File: src/rtl/prbs_pkg.sv
// Shared definitions for the 32-bit PRBS generator/checker pair.
// Polynomial taps, lock-up pattern, default seed, FSM states and the
// feedback function used by both ends of the link.
package prbs_pkg;

    localparam int unsigned PRBS_W      = 32;

    // Feedback taps: new bit = ~(S[31] ^ S[21] ^ S[1] ^ S[0])
    localparam int unsigned PRBS_TAP_A  = 31;
    localparam int unsigned PRBS_TAP_B  = 21;
    localparam int unsigned PRBS_TAP_C  = 1;
    localparam int unsigned PRBS_TAP_D  = 0;

    // XNOR feedback locks up in the all-ones state
    localparam logic [PRBS_W-1:0] PRBS_LOCKUP = '1;
    localparam logic [PRBS_W-1:0] PRBS_SEED   = 32'hBDCA2C92;

    typedef enum logic [1:0] {
        ST_SEED   = 2'd0,
        ST_VERIFY = 2'd1,
        ST_LOCKED = 2'd2
    } prbs_state_e;

    function automatic logic prbs_fb(input logic [PRBS_W-1:0] s);
        return ~(s[PRBS_TAP_A] ^ s[PRBS_TAP_B] ^ s[PRBS_TAP_C] ^ s[PRBS_TAP_D]);
    endfunction

endpackage

File: src/rtl/prbs32_ref_lfsr.sv
// Local reference LFSR for the PRBS checker.
// shift_in_i loads the received bit into S[0] (seeding); advance_i shifts the
// LFSR's own predicted bit in (free-running prediction). exp_o is the bit the
// LFSR predicts for the next received bit; lockup_o flags that shifting bit_i
// in would leave the register in the all-ones lock-up state.
module prbs32_ref_lfsr
    import prbs_pkg::*;
(
    input  logic clk,
    input  logic rst,
    input  logic shift_in_i,
    input  logic advance_i,
    input  logic bit_i,
    output logic exp_o,
    output logic lockup_o
);

    logic [PRBS_W-1:0] s_q;
    logic [PRBS_W-1:0] s_d;
    logic              fb;

    // Next register value: seed from the line, or run on the prediction
    always_comb begin
        fb  = prbs_fb(s_q);
        s_d = s_q;
        if (shift_in_i) begin
            s_d = {s_q[PRBS_W-2:0], bit_i};
        end else if (advance_i) begin
            s_d = {s_q[PRBS_W-2:0], fb};
        end
    end

    // LFSR register with synchronous reset to zero
    always_ff @(posedge clk) begin
        if (rst) begin
            s_q <= '0;
        end else begin
            s_q <= s_d;
        end
    end

    assign exp_o    = fb;
    assign lockup_o = ({s_q[PRBS_W-2:0], bit_i} == PRBS_LOCKUP);

endmodule

File: config.mk
export PLATFORM = ihp-sg13g2
export DESIGN_NAME = prbs32_ref_lfsr
export DESIGN_NICKNAME = d
export VERILOG_FILES = /design/src/rtl/prbs_pkg.sv /design/src/rtl/prbs32_ref_lfsr.sv
export SDC_FILE = /design/constraint.sdc
export NUM_CORES = 1
export LEC_CHECK = 0
export BUFFER_PORTS_ARGS = -buffer_cell sg13g2_buf_2
export CAP_MARGIN = 20
export CORE_MARGIN = 20
export CORE_UTILIZATION = 60
export CTS_BUF_LIST = sg13g2_buf_4 sg13g2_buf_8 sg13g2_buf_16
export DETAILED_ROUTE_END_ITERATION = 12
export GPL_TIMING_DRIVEN = 1
export HOLD_SLACK_MARGIN = 0.12
export PLACE_DENSITY = 0.81
export SYNTH_ARGS = -nofsm -noshare
export SYNTH_HDL_FRONTEND = slang
export SYNTH_SLANG_ARGS = --single-unit
export TNS_END_PERCENT = 20
File: constraint.sdc
create_clock -name clk -period 1.3 [get_ports clk]
set_clock_uncertainty 0.2 [all_clocks]
set_input_delay 0.195 -clock clk [delete_from_list [all_inputs] [get_ports clk]]
set_output_delay 0.195 -clock clk [all_outputs]
set_load 0.005 [all_outputs]
==> impl.org, run 1 <==
** Outcome
- The run finished, with violations left.
- The final reports fail on negative setup slack.

** Floorplanning
- During I/O placement, the number of pins put on the boundary was 7.
- Floorplan die height :: 112 um
- Number of rows created at floorplan :: 18
- In this run the standard cell core region covers 0.00490 mm2.
- Tapcell count :: 0
- For this configuration, the core starts out at a cell density of 64.1%.
- The floorplan step defined a die boundary enclosing 0.0126 mm2.
- Die width :: 112 um

** Timing
- Setup violations remaining at the end of the flow were counted as 2.
- Post-route fraction of the period consumed by the critical path :: 106%
- After routing, the total negative slack on setup checks comes to -0.0786 ns.
- Maximum operating frequency :: 0.726 GHz
- The number of max-fanout violations in the final report came to 0.
- Slew at the pin closest to its max-slew limit :: 0.206 ns
- Headroom to the max-slew limit came out at 91.8%.
- Setup repair after global routing could not meet its margin everywhere.
- Minimum setup slack in the final design :: -0.0776 ns
- Number of hold violations in the final report :: 0
- Hold timing on the final database bottoms out at a slack of 0.109 ns.
- The final max-slew violation count was 0.
- For the finished layout, the period the worst path requires is 1.38 ns.

** Layout
- The register with the most flip-flops in the final layout is s_q.
- Of the cells placed in the final design, the portion with a size suffix greater than 1 is 44.8%.
- Number of nets at the end of the flow :: 248
- The largest registers in the layout are s_q (32).
- After filler insertion, the fill cell instance count of the layout stands at 188.
- The number of antenna diodes in the final layout is 0.
- Number of non-filler instances in the completed layout :: 241
- The area growth from synthesis to layout is 25.0%.
- The register with the most flip-flops in the layout has 32 of them.
- Summing all flip-flop and latch instances after layout gives 0.00158 mm2.
- The multi-input combinational cells in the finished layout cover a total of 0.00131 mm2.

** GRT
- The number of antenna violations at the first check in global routing came to 0.
- All-Layer GR Usage :: 5.97%
- The first global-routing pass estimated 8250 um of wire.
- After global routing the overflow that remains totals 0.
- Entering global routing, the biggest net connects 9 pins.
- Via count of the first global-routing pass :: 1,402

** Yosys
- Synth cell count leaders :: nand2_2 (41), dfrbpq_1 (32), a21oi_2 (30)
- The synthesized netlist devotes 1.39% of its cell area to XOR and XNOR gates.
- Among all flip-flop cells after synthesis, the most frequent one is dfrbpq_1.
- Avg Synthesized Cell Area :: 19.6 um2
- Most frequent cell after synthesis :: nand2_2
- Basic-gate share of the synthesized area counting and, or, nand and nor cells :: 24.7%
- Netlist area before placement :: 0.00314 mm2
- After synthesis the netlist holds a flip-flop and latch count of 32.
- Synth warnings :: 1
- Count of unique library cells instantiated by Yosys :: 22
- Share of the synthesized area in compound gates (AO/OA/AOI/OAI) :: 14.9%
- Biggest area contributors in the synthesized netlist :: dfrbpq_1 (50%), nand2_2 (14%), a21oi_2 (14%)
- Yosys top cell area share :: 49.9%
- The share of the Yosys chip area taken by registers is 49.9%.
- Measured against the total synthesized area, the mux share comes to 0%.
- Cell taking the most area after synthesis :: dfrbpq_1
- Largest family of logic cells by synthesized area :: simple AND/OR/NAND/NOR gates
- Synth Instances :: 160

** Placement
- After legalization and detailed placement, the total HPWL measured 3160 um.
- Weighted congestion reported at the end of routability-driven placement :: 0.464
- Counting tap cells, the placed design contains a total of 201 instances.
- Count of buffers from port buffering :: 6

** Routing
- Total via count after detailed routing :: 1,298
- Initial drt markers :: 57
- Routed vias/inst :: 5.39
- DRC viols :: 0
- The pre-antenna-repair detailed-routing pass consisted of 4 iterations.
- For this block, wires on Metal2 add up to 2980 um.
- Final antenna-violating net count :: 0
- Metal3 wirelength from detailed routing :: 1960 um
- Average wire per standard cell :: 21.0 um
- Metal4 wire len :: 132 um
- Summed over all layers, the routed wires come to 5070 um.

** Pwr
- Overall power of the completed layout :: 1.93 mW
- In this run the power spent charging and discharging nets is 0.292 mW.
- Power spread over the standard cell area amounts to 493 mW/mm2.
- Of the total power, combinational logic draws 6.1%.
- Cell-internal power :: 1.64 mW
- IR analysis of the VDD net gives a maximum drop of 7340 uV.
- Registers are responsible for 69.4% of the overall power.
- Clock group share of total power :: 24.4%
- Of the total power, the share spent switching nets is 15.1%.
- Leakage power :: 90.3 nW

** Worst hold path
- Hold path cells :: 2
- HP Start :: s_q[26]
- Type of the worst min-delay path :: flip-flop to flip-flop
- End point of the worst hold path :: s_q[27]

** Worst setup path
- Logic depth of the worst register-to-register path :: 3
- Sort of element at the end of the critical path :: primary output
- Flop2flop setup slack :: 0.24 ns
- The worst setup path is launched from a flip-flop.
- Data required time of the critical path :: 0.90 ns
- Data arrives at the worst endpoint at 0.98 ns.
- The setup path with the least slack is of type flip-flop to primary output.
- Reg2Reg Capture Point :: s_q[25]
- Of all nets on the critical path, the largest fanout is 3.
- Reg-to-Reg Start :: s_q[25]

** Flow run
- Reported max-cap violation count :: 0

** Clock tree
- H-tree depth :: 3
- Clock slew seen by the registers of the worst setup and hold paths :: 0.04 ns
- Total clock sinks :: 32
- The clock reaches the later pin of the worst-skew pair after 0.22 ns.
- TritonCTS built the clock tree.
- Number of buffers created by CTS :: 9
- No sink is reached through more buffers than the 2 on the longest clock path.
- In this run the clock root is driven by a buf_4.
-- power groups by stage --
stage / clock [mW] / combinational (mW) / sequential (mW)
CTS: 0.480 / 0.106 / 1.34
global route: 0.516 / 0.128 / 1.34
finish: 0.473 / 0.118 / 1.34
global placement: 0 / 0.0828 / 1.36
floorplan: 0 / 0.0877 / 1.36
detailed placement: 0 / 0.0838 / 1.36
-- worst max-delay path by stage --
stage	start	to	slack, ns
3_5_place_dp	s_q[26]	lockup_o	0.14
5_1_grt	s_q[22]	lockup_o	-0.17
4_1_cts	s_q[3]	lockup_o	-0.05
3_3_place_gp	s_q[7]	lockup_o	0.14
6_report	s_q[22]	lockup_o	-0.08
2_1_floorplan	s_q[15]	lockup_o	0.33
-- timing repair --
action / CTS / global route
hold buffers: 23 / 0
setup endpoints to repair: 1 / 30
cloned: 0 / 0
setup buffers: 4 / 4
pin swaps: 5 / 6
hold endpoints to repair: 19 / 0
gates resized for setup: 7 / 7
-- cell families after synthesis --
group	count (synthesis)
flops	32
compound gates	33
other cells	1
xor+xnor	3
buf+inv	12
simple gates	79
-- per-layer routing --
| layer | GRT usage [%] | up-vias | share of wire, % |
|---|---|---|---|
| Metal5 | 0 | - | 0 |
| Metal4 | 0 | 0 | 2.6 |
| Metal3 | 9.06 | 23 | 39 |
| Metal2 | 15.7 | 587 | 59 |
| Metal1 | - | 688 | - |
-- cell type report --
| type | count | share of cell area [%] |
|---|---|---|
| multi-input combinational | 115 | 33.3 |
| clock buffer | 9 | 3.33 |
| tie | 32 | 5.92 |
| sequential | 32 | 40.3 |
| inverter | 1 | 0.139 |
| timing repair buffer | 52 | 17.0 |
-- critical path, cell delays in order (launching register included) --
cell	delay, ns
dfrbpq_1	0.23
nand4_1	0.19
nor4_2	0.15
and2_1	0.12
buf_2	0.08
-- cells in the final DEF, fill, tap and decap left out, types with 3 or more instances in the layout --
cell / instances
buf_2: 11
a21oi_2: 30
buf_1: 12
xnor2_1: 3
dfrbpq_1: 24
nand2_1: 21
tiehi: 32
dlygate4sd3_1: 22
buf_4: 13
dfrbpq_2: 8
nand2_2: 41
nand4_1: 8
-- metrics by stage --
stage,setup slack [ns],area [um2],util (%)
after floorplan,0.334,3360,-
after global placement,0.144,3290,67.2
after detailed placement,0.139,3290,67.2
after CTS,-0.0514,3850,78.6
after global routing,-0.166,3920,80.1
final,-0.0776,3920,80.1
Power figures use the tool's default switching activity.
==> inputs of run 2 (changes only) <==
Settings changed: CORE_UTILIZATION 60 to 40, PLACE_DENSITY 0.81 to not set.
==> run 2 against run 1 <==
The run still ends with negative setup slack unresolved; utilization down 29 points; critical path depth is the same; routed wire length decreased by 9.4%; clock power about the same; global-route usage decreased by 1.7 points; via count shrank 5.9%; combinational power is 11% lower; critical endpoint unchanged; highest routed layer unchanged.
==> impl.org, run 2 (synthesized netlist as in run 1, its figures left out) <==
** Timing
- Max-fanout violation count :: 0 (unchanged)
- Setup repair after global routing missed its margin :: true
- Minimum setup slack in the final design :: -0.0547 ns (+0.0229 ns)
- The final count of hold timing violations was 0 (unchanged).
- Maximum operating frequency :: 0.738 GHz (+1.7%)
- The final total negative setup slack is -0.0547 ns (+0.0238 ns).
- Slew at the pin closest to its max-slew limit :: 0.248 ns (+0.0423 ns)
- The final max-slew violation count came to 0 (unchanged).
- The worst slew margin relative to its limit was 90.1% (-1.7 points).
- The time the final worst path needs with I/O delays and setup was 1.35 ns (-0.0229 ns).
- The number of setup violations in the final report was 1 (-1).
- Post-route fraction of the period consumed by the critical path :: 104% (-1.8 points)
- Worst Hold Margin :: 0.113 ns (+0.00313 ns)

** Placement
- The number of buffers inserted by port buffering was 6 (unchanged).
- The total placed cells including tap cells was 202 (+0.50%).
- Weighted congestion reported at the end of routability-driven placement :: 0.462 (-0.43%)
- Placed Instance Area :: 0.00329 mm2 (-0.11%)
- HPWL reported at the end of detailed placement :: 3140 um (-0.59%)

** Outcome
- The checks that failed: negative setup slack.
- Run status :: finished, violations left

** Clock tree
- The worst-skew pair later-pin latency is 0.22 ns (about the same).
- The tree is rooted in a buf_4.
- The maximum level of the CTS H-tree was 3 (unchanged).
- The sink count of the clock tree came to 32 (unchanged).
- Clock slew seen by the registers of the worst setup and hold paths :: 0.04 ns (about the same)
- Clock tree from TritonCTS :: done
- Number of buffers created by CTS :: 9 (unchanged)
- Clock Path Buffers :: 2 (unchanged)

** Layout
- Biggest registers after layout :: s_q (32)
- The count of nets after finishing was 239 (-3.6%).
- The number of flip-flops under the largest register name came to 32 (unchanged).
- Relative to the synthesized area, the layout overhead comes to 20.5%.
- The library cells used most frequently in the layout, excluding fill and tap cells, are nand2_2 (41), tiehi (32), a21oi_2 (30).
- Finished layout cell area :: 0.00378 mm2 (-3.7%)
- The number of inserted diodes is 0 (unchanged).
- s_q holds more flip-flops than any other register.
- The library cell used most frequently in the layout, excluding fill and tap cells, is nand2_2.
- The final non-filler cell total came to 232 (-3.7%).
- The proportion of layout cells with a drive suffix above 1 came to 44.4% (-0.42 points).

** Routing
- Routed vias/inst :: 5.26 (-2.3%)
- The total detailed-routing wirelength was 4590 um (-9.4%).
- Total via count after detailed routing :: 1,221 (-5.9%)
- Final antenna-violating net count :: 0 (unchanged)
- The number of optimization iterations in the first detailed-route pass was 4 (unchanged).
- Metal4 wire len :: 26 um (-80%)
- Total routed wire length on the Metal2 layer :: 2660 um (-11%)
- The sum of Metal3 wire segment lengths after detailed routing was 1900 um (-2.9%).
- The remaining routing DRC violations came to 0 (unchanged).
- Highest metal layer with signal wires :: Metal4
- Average wire per standard cell :: 19.8 um (-5.9%)
- Initial drt markers :: 55 (-3.5%)

** Worst setup path
- Largest incremental delay on the critical path :: 0.19 ns (-0.04 ns)
- Ordered cell list for the critical path :: nand4_1 -> nor4_2 -> and2_1 -> buf_2
- Max Fanout on Critical Path :: 3 (unchanged)
- Data arrival time of the critical path :: 0.96 ns (-0.02 ns)
- Slowest cell on the critical path :: dfrbpq_1
- Launching element type of the critical path :: flip-flop
- The count of buffer and inverter cells on the critical path came to 1 (unchanged).
- The worst path required time was 0.90 ns (about the same).
- Crit path kind :: flip-flop to primary output
- The worst setup path is captured at a primary output.
- The cell family contributing the most delay on the critical path is simple AND/OR/NAND/NOR gates.

** GRT
- All-Layer GR Usage :: 4.27% (-1.7 points)
- Wire length of the first global-routing pass :: 7610 um (-7.8%)
- Antenna violations before repair :: 0 (unchanged)
- The pin count of the biggest net entering global routing is 9 (unchanged).
- The total grt overflow was 0 (unchanged).
- Via count of the first global-routing pass :: 1,334 (-4.9%)

** Pwr
- The overall power of the completed layout came to 1.92 mW (-0.79%).
- The peak ir drop on the vdd network came to 4050 uV (-45%).
- The leakage power summed over all cells was 245 nW (+170%).
- The power density relative to cell area was 507 mW/mm2 (+3.0%).

** Floorplanning
- Die footprint :: 0.0165 mm2 (+31%)
- Area inside the core boundary :: 0.00734 mm2 (+50%)
- The number of well taps came to 0 (unchanged).
- The number of top-level design ports is 7 (unchanged).
- The total number of placement rows was 22 (+4).
- The chip height is 129 um (+14%).
- The die width came to 129 um (+14%).
- The starting density of the core came to 42.7% (-21 points).

** Worst hold path
- The path class of the tightest hold or removal check is flip-flop to flip-flop.

** Flow run
- Reported max-cap violation count :: 0 (unchanged)
[run 2: changes by cell type in the layout (fill, tap and decap cells not counted), sizes merged]
cell,change
buf,-4
dlygate4sd2,-1
dlygate4sd3,-4
[run 2: layout make-up]
class                   count  area, um2
clock buffers               9        131
tie cells                  32        232
flip-flops and latches     32       1580
multi-input cells         115       1310
inverters                   1       5.44
fillers                   406       3560
repair buffers             43        528
[run 2: metal layers]
metal / global-route usage [%] / vias to the layer above
Metal1: - / 672
Metal5: 0 / -
Metal2: 10.8 / 540
Metal3: 6.75 / 9
Metal4: 0 / 0
[run 2: stage by stage]
step                utilization [%]  setup slack (ns)
finish                         51.5           -0.0547
global route                   51.5            -0.134
CTS                            50.7           -0.0729
detailed placement             44.8             0.140
global placement               44.8             0.136
floorplan                         -             0.334
[run 2: report_power, final]
part	internal [mW]	total, mW	switching, mW
registers	1.34	1.34	0.00229
clock network	0.252	0.472	0.219
logic	0.0385	0.105	0.0664
[run 2: repair_timing]
action,in CTS,in global routing
setup endpoints to repair,2,29
hold buffers,18,0
gates resized for setup,1,12
hold endpoints to repair,9,0
pin swaps,2,8
setup buffers,0,3
[run 2: final timing paths]
path / from / endpoint / slack [ns] / cells after the start
setup / recovery: s_q[3] / lockup_o / -0.05 / 4
hold / removal: s_q[16] / s_q[16] / 0.11 / 2
setup reg to reg: s_q[1] / s_q[0] / 0.26 / 5
hold reg to reg: s_q[16] / s_q[16] / 0.11 / 2
[run 2: worst reg2reg max path, stage delays in order, from the launching register on]
cell and delay (ns):
dfrbpq_1 0.19, buf_2 0.09, xnor2_1 0.10, xnor2_1 0.15, buf_1 0.11, a21o_1 0.10
==> inputs of run 3 (changes only) <==
Settings changed: CORE_ASPECT_RATIO set to 0.8.
==> run 3 against run 2 <==
Global-route usage is 0.34 points higher; routed wire length is 7.8% higher; the flow still finishes with violations (negative setup slack); fmax is 0.98% lower; sequential power hardly changed; final cell count is 2.6% higher; die area is 0.26% higher; setup slack worse by 0.013 ns; via count is 2.9% higher.
==> impl.org, run 3 (synthesized netlist as in run 1, its figures left out) <==
** Layout
- Layout cell share with drive strength beyond 1 :: 42.0% (-2.4 points)
- The top cell types in the final layout, fill and taps aside, are nand2_2 (41), tiehi (32), a21oi_2 (30).
- Biggest registers after layout :: s_q (32)
- Area growth from synthesis to layout :: 23.1%
- Leaving out fill and tap cells, the most frequent cell in the layout is nand2_2.
- Number of diodes :: 0 (unchanged)
- The number of flip-flops under the largest register name was 32 (unchanged).
- Number of nets at the end of the flow :: 245 (+2.5%)
- Biggest register :: s_q

** GRT
- The total grt overflow is 0 (unchanged).
- The via count of the first global-routing pass was 1,376 (+3.1%).
- Wire length of the first global-routing pass :: 8240 um (+8.2%)
- The number of antenna violations at the first check in global routing is 0 (unchanged).
- The global router's overall resource usage came to 4.61% (+0.34 points).
- The pin count of the biggest net entering global routing is 9 (unchanged).

** Pwr
- Flop pwr share :: 69.6% (-0.3 points)
- Cell-internal power :: 1.64 mW (+0.33%)
- The power density relative to cell area came to 499 mW/mm2 (-1.7%).
- Leakage power :: 247 nW (+0.65%)
- Power share of the combinational group :: 5.8% (+0.3 points)
- Switching pwr :: 0.291 mW (+1.3%)
- Proportion of total power due to net switching :: 15.1% (+0.12 points)
- Peak supply drop :: 4190 uV (+3.6%)
- The clock share of power is 24.6% (about the same).
- The overall power of the completed layout was 1.93 mW (+0.47%).

** Worst setup path
- STA classifies the critical path endpoint as a primary output.
- Count of buffering cells on the critical path with inverters included :: 1 (unchanged)
- The worst setup path is launched from a flip-flop.
- The reg2reg setup slack came to 0.13 ns (-0.13 ns).
- The critical path goes through nand4_1 -> nor4_2 -> and2_1 -> buf_2.
- Slowest cell on the critical path :: dfrbpq_1
- Largest incremental delay on the critical path :: 0.23 ns (+0.04 ns)
- The peak fanout along the critical path is 3 (unchanged).
- On the critical path the largest part of the delay comes from simple AND/OR/NAND/NOR gates.
- Crit path kind :: flip-flop to primary output
- Data required time of the critical path :: 0.90 ns (about the same)
- Data arrival time of the critical path :: 0.97 ns (about the same)

** Routing
- The post-route antenna net violation count was 0 (unchanged).
- The number of optimization iterations in the first detailed-route pass is 4 (unchanged).
- Metal4 wire len :: 122 um (+370%)
- Routed vias/inst :: 5.28 (+0.35%)
- The remaining routing DRC violations was 0 (unchanged).
- Metal3 wirelength from detailed routing :: 1990 um (+4.4%)
- The detailed-route wire length per cell was 20.8 um (+5.1%).
- The detailed router's first-iteration violation count was 34 (-38%).
- Total routed wire length on the Metal2 layer :: 2850 um (+6.8%)
- The number of vias in the routed layout was 1,257 (+2.9%).
- The total detailed-routing wirelength is 4950 um (+7.8%).

** Timing
- The final count of hold timing violations is 0 (unchanged).
- The time the final worst path needs with I/O delays and setup was 1.37 ns (+0.0134 ns).
- Post-route fraction of the period consumed by the critical path :: 105% (+1.0 points)
- Setup repair after global routing missed its margin :: true
- Slew HR :: 89.8% (-0.26 points)
- The number of setup violations in the final report came to 1 (unchanged).
- The maximum achievable frequency is 0.731 GHz (-0.98%).
- Minimum setup slack in the final design :: -0.0681 ns (-0.0134 ns)
- The final total negative setup slack is -0.0681 ns (-0.0134 ns).
- Slew at the pin closest to its max-slew limit :: 0.255 ns (+0.00650 ns)
- The final max-slew violation count came to 0 (unchanged).
- Max-fanout violation count :: 0 (unchanged)

** Outcome
- The checks that failed: negative setup slack.
- Run status :: finished, violations left

** Floorplanning
- The chip height came to 119 um (-7.3%).
- The number of well taps came to 0 (unchanged).
- The die width is 139 um (+8.1%).
- Number of I/O pins :: 7 (unchanged)
- Die footprint :: 0.0166 mm2 (+0.26%)
- The total number of placement rows was 20 (-9.1%).
- The placeable core region came to 0.00748 mm2 (+1.8%).
- Effective utilization at floorplan :: 42.0% (-0.75 points)

** Clock tree
- Clock tree from TritonCTS :: done
- The clock buffer count from CTS is 9 (unchanged).
- Clock root cell :: buf_4
- The worst-skew pair later-pin latency is 0.22 ns (about the same).
- Total clock sinks :: 32 (unchanged)
- Clock Path Buffers :: 2 (unchanged)
- H-tree depth :: 3 (unchanged)
- Clock slew seen by the registers of the worst setup and hold paths :: 0.04 ns (about the same)

** Placement
- Count of buffers from port buffering :: 6 (unchanged)
- Worst Setup Slack post-DPL :: 0.125 ns (-0.0152 ns)
- Weighted congestion reported at the end of routability-driven placement :: 0.453 (-1.9%)
- HPWL reported at the end of detailed placement :: 3340 um (+6.3%)

** Flow run
- The number of maximum-capacitance violations came to 0 (unchanged).

** Worst hold path
- The min-delay analysis places its worst path in the category flip-flop to flip-flop.
-- run 3: cell types whose count changed in the layout (fill, tap and decap cells not counted), sizes merged --
| cell | previous run | this run |
|---|---|---|
| buf | 34 | 37 |
| dlygate4sd3 | 18 | 21 |
-- run 3: repair_timing --
| action | CTS | global route |
|---|---|---|
| gates resized for setup | 5 | 3 |
| pin swaps | 4 | 5 |
| hold buffers | 21 | 0 |
| cloned | 0 | 0 |
| setup buffers | 3 | 0 |
| endpoints found under the setup margin | 1 | 2 |
| hold endpoints to repair | 12 | 0 |
-- run 3: final cells by class --
| class | instances | area, um2 |
|---|---|---|
| fillers | 428 | 3610 |
| clock buffers | 9 | 131 |
| inverters | 1 | 5.44 |
| tie cells | 32 | 232 |
| multi-input cells | 115 | 1310 |
| flip-flops and latches | 32 | 1570 |
| repair buffers | 49 | 613 |
-- run 3: per-layer routing --
layer	up-vias	share of wire, %	GRT usage (%)
Metal2	547	57	12.4
Metal4	0	2.5	0
Metal5	-	0	0
Metal1	686	-	-
Metal3	24	40	6.80
-- run 3: final timing paths --
| kind | startpoint | to | depth (start not counted) |
|---|---|---|---|
| worst max register to register | s_q[1] | s_q[1] | 5 |
| worst min-delay path | s_q[30] | s_q[31] | 2 |
| worst min register to register | s_q[30] | s_q[31] | 2 |
| worst max-delay path | s_q[18] | lockup_o | 4 |
-- run 3: tightest hold or removal path: stages, from the launching register on --
cell and delay [ns]:
dfrbpq_2 0.20, nand2_2 0.03, a21oi_2 0.05
-- run 3: power groups by stage --
stage / sequential, mW / clock (mW) / combinational (mW)
2_1_floorplan: 1.36 / 0 / 0.0877
3_3_place_gp: 1.36 / 0 / 0.0921
3_5_place_dp: 1.36 / 0 / 0.0938
4_1_cts: 1.34 / 0.494 / 0.110
5_1_grt: 1.34 / 0.529 / 0.122
6_report: 1.34 / 0.474 / 0.111
-- run 3: per-stage QoR --
step	hold slack, ns	utilization (%)	std cells	area (um2)
global placement	0.0981	44.6	205	3340
floorplan	0.0848	-	191	3360
detailed placement	0.105	44.6	205	3340
CTS	0.120	51.5	238	3850
global route	0.124	51.7	238	3860
finish	0.112	51.7	238	3860
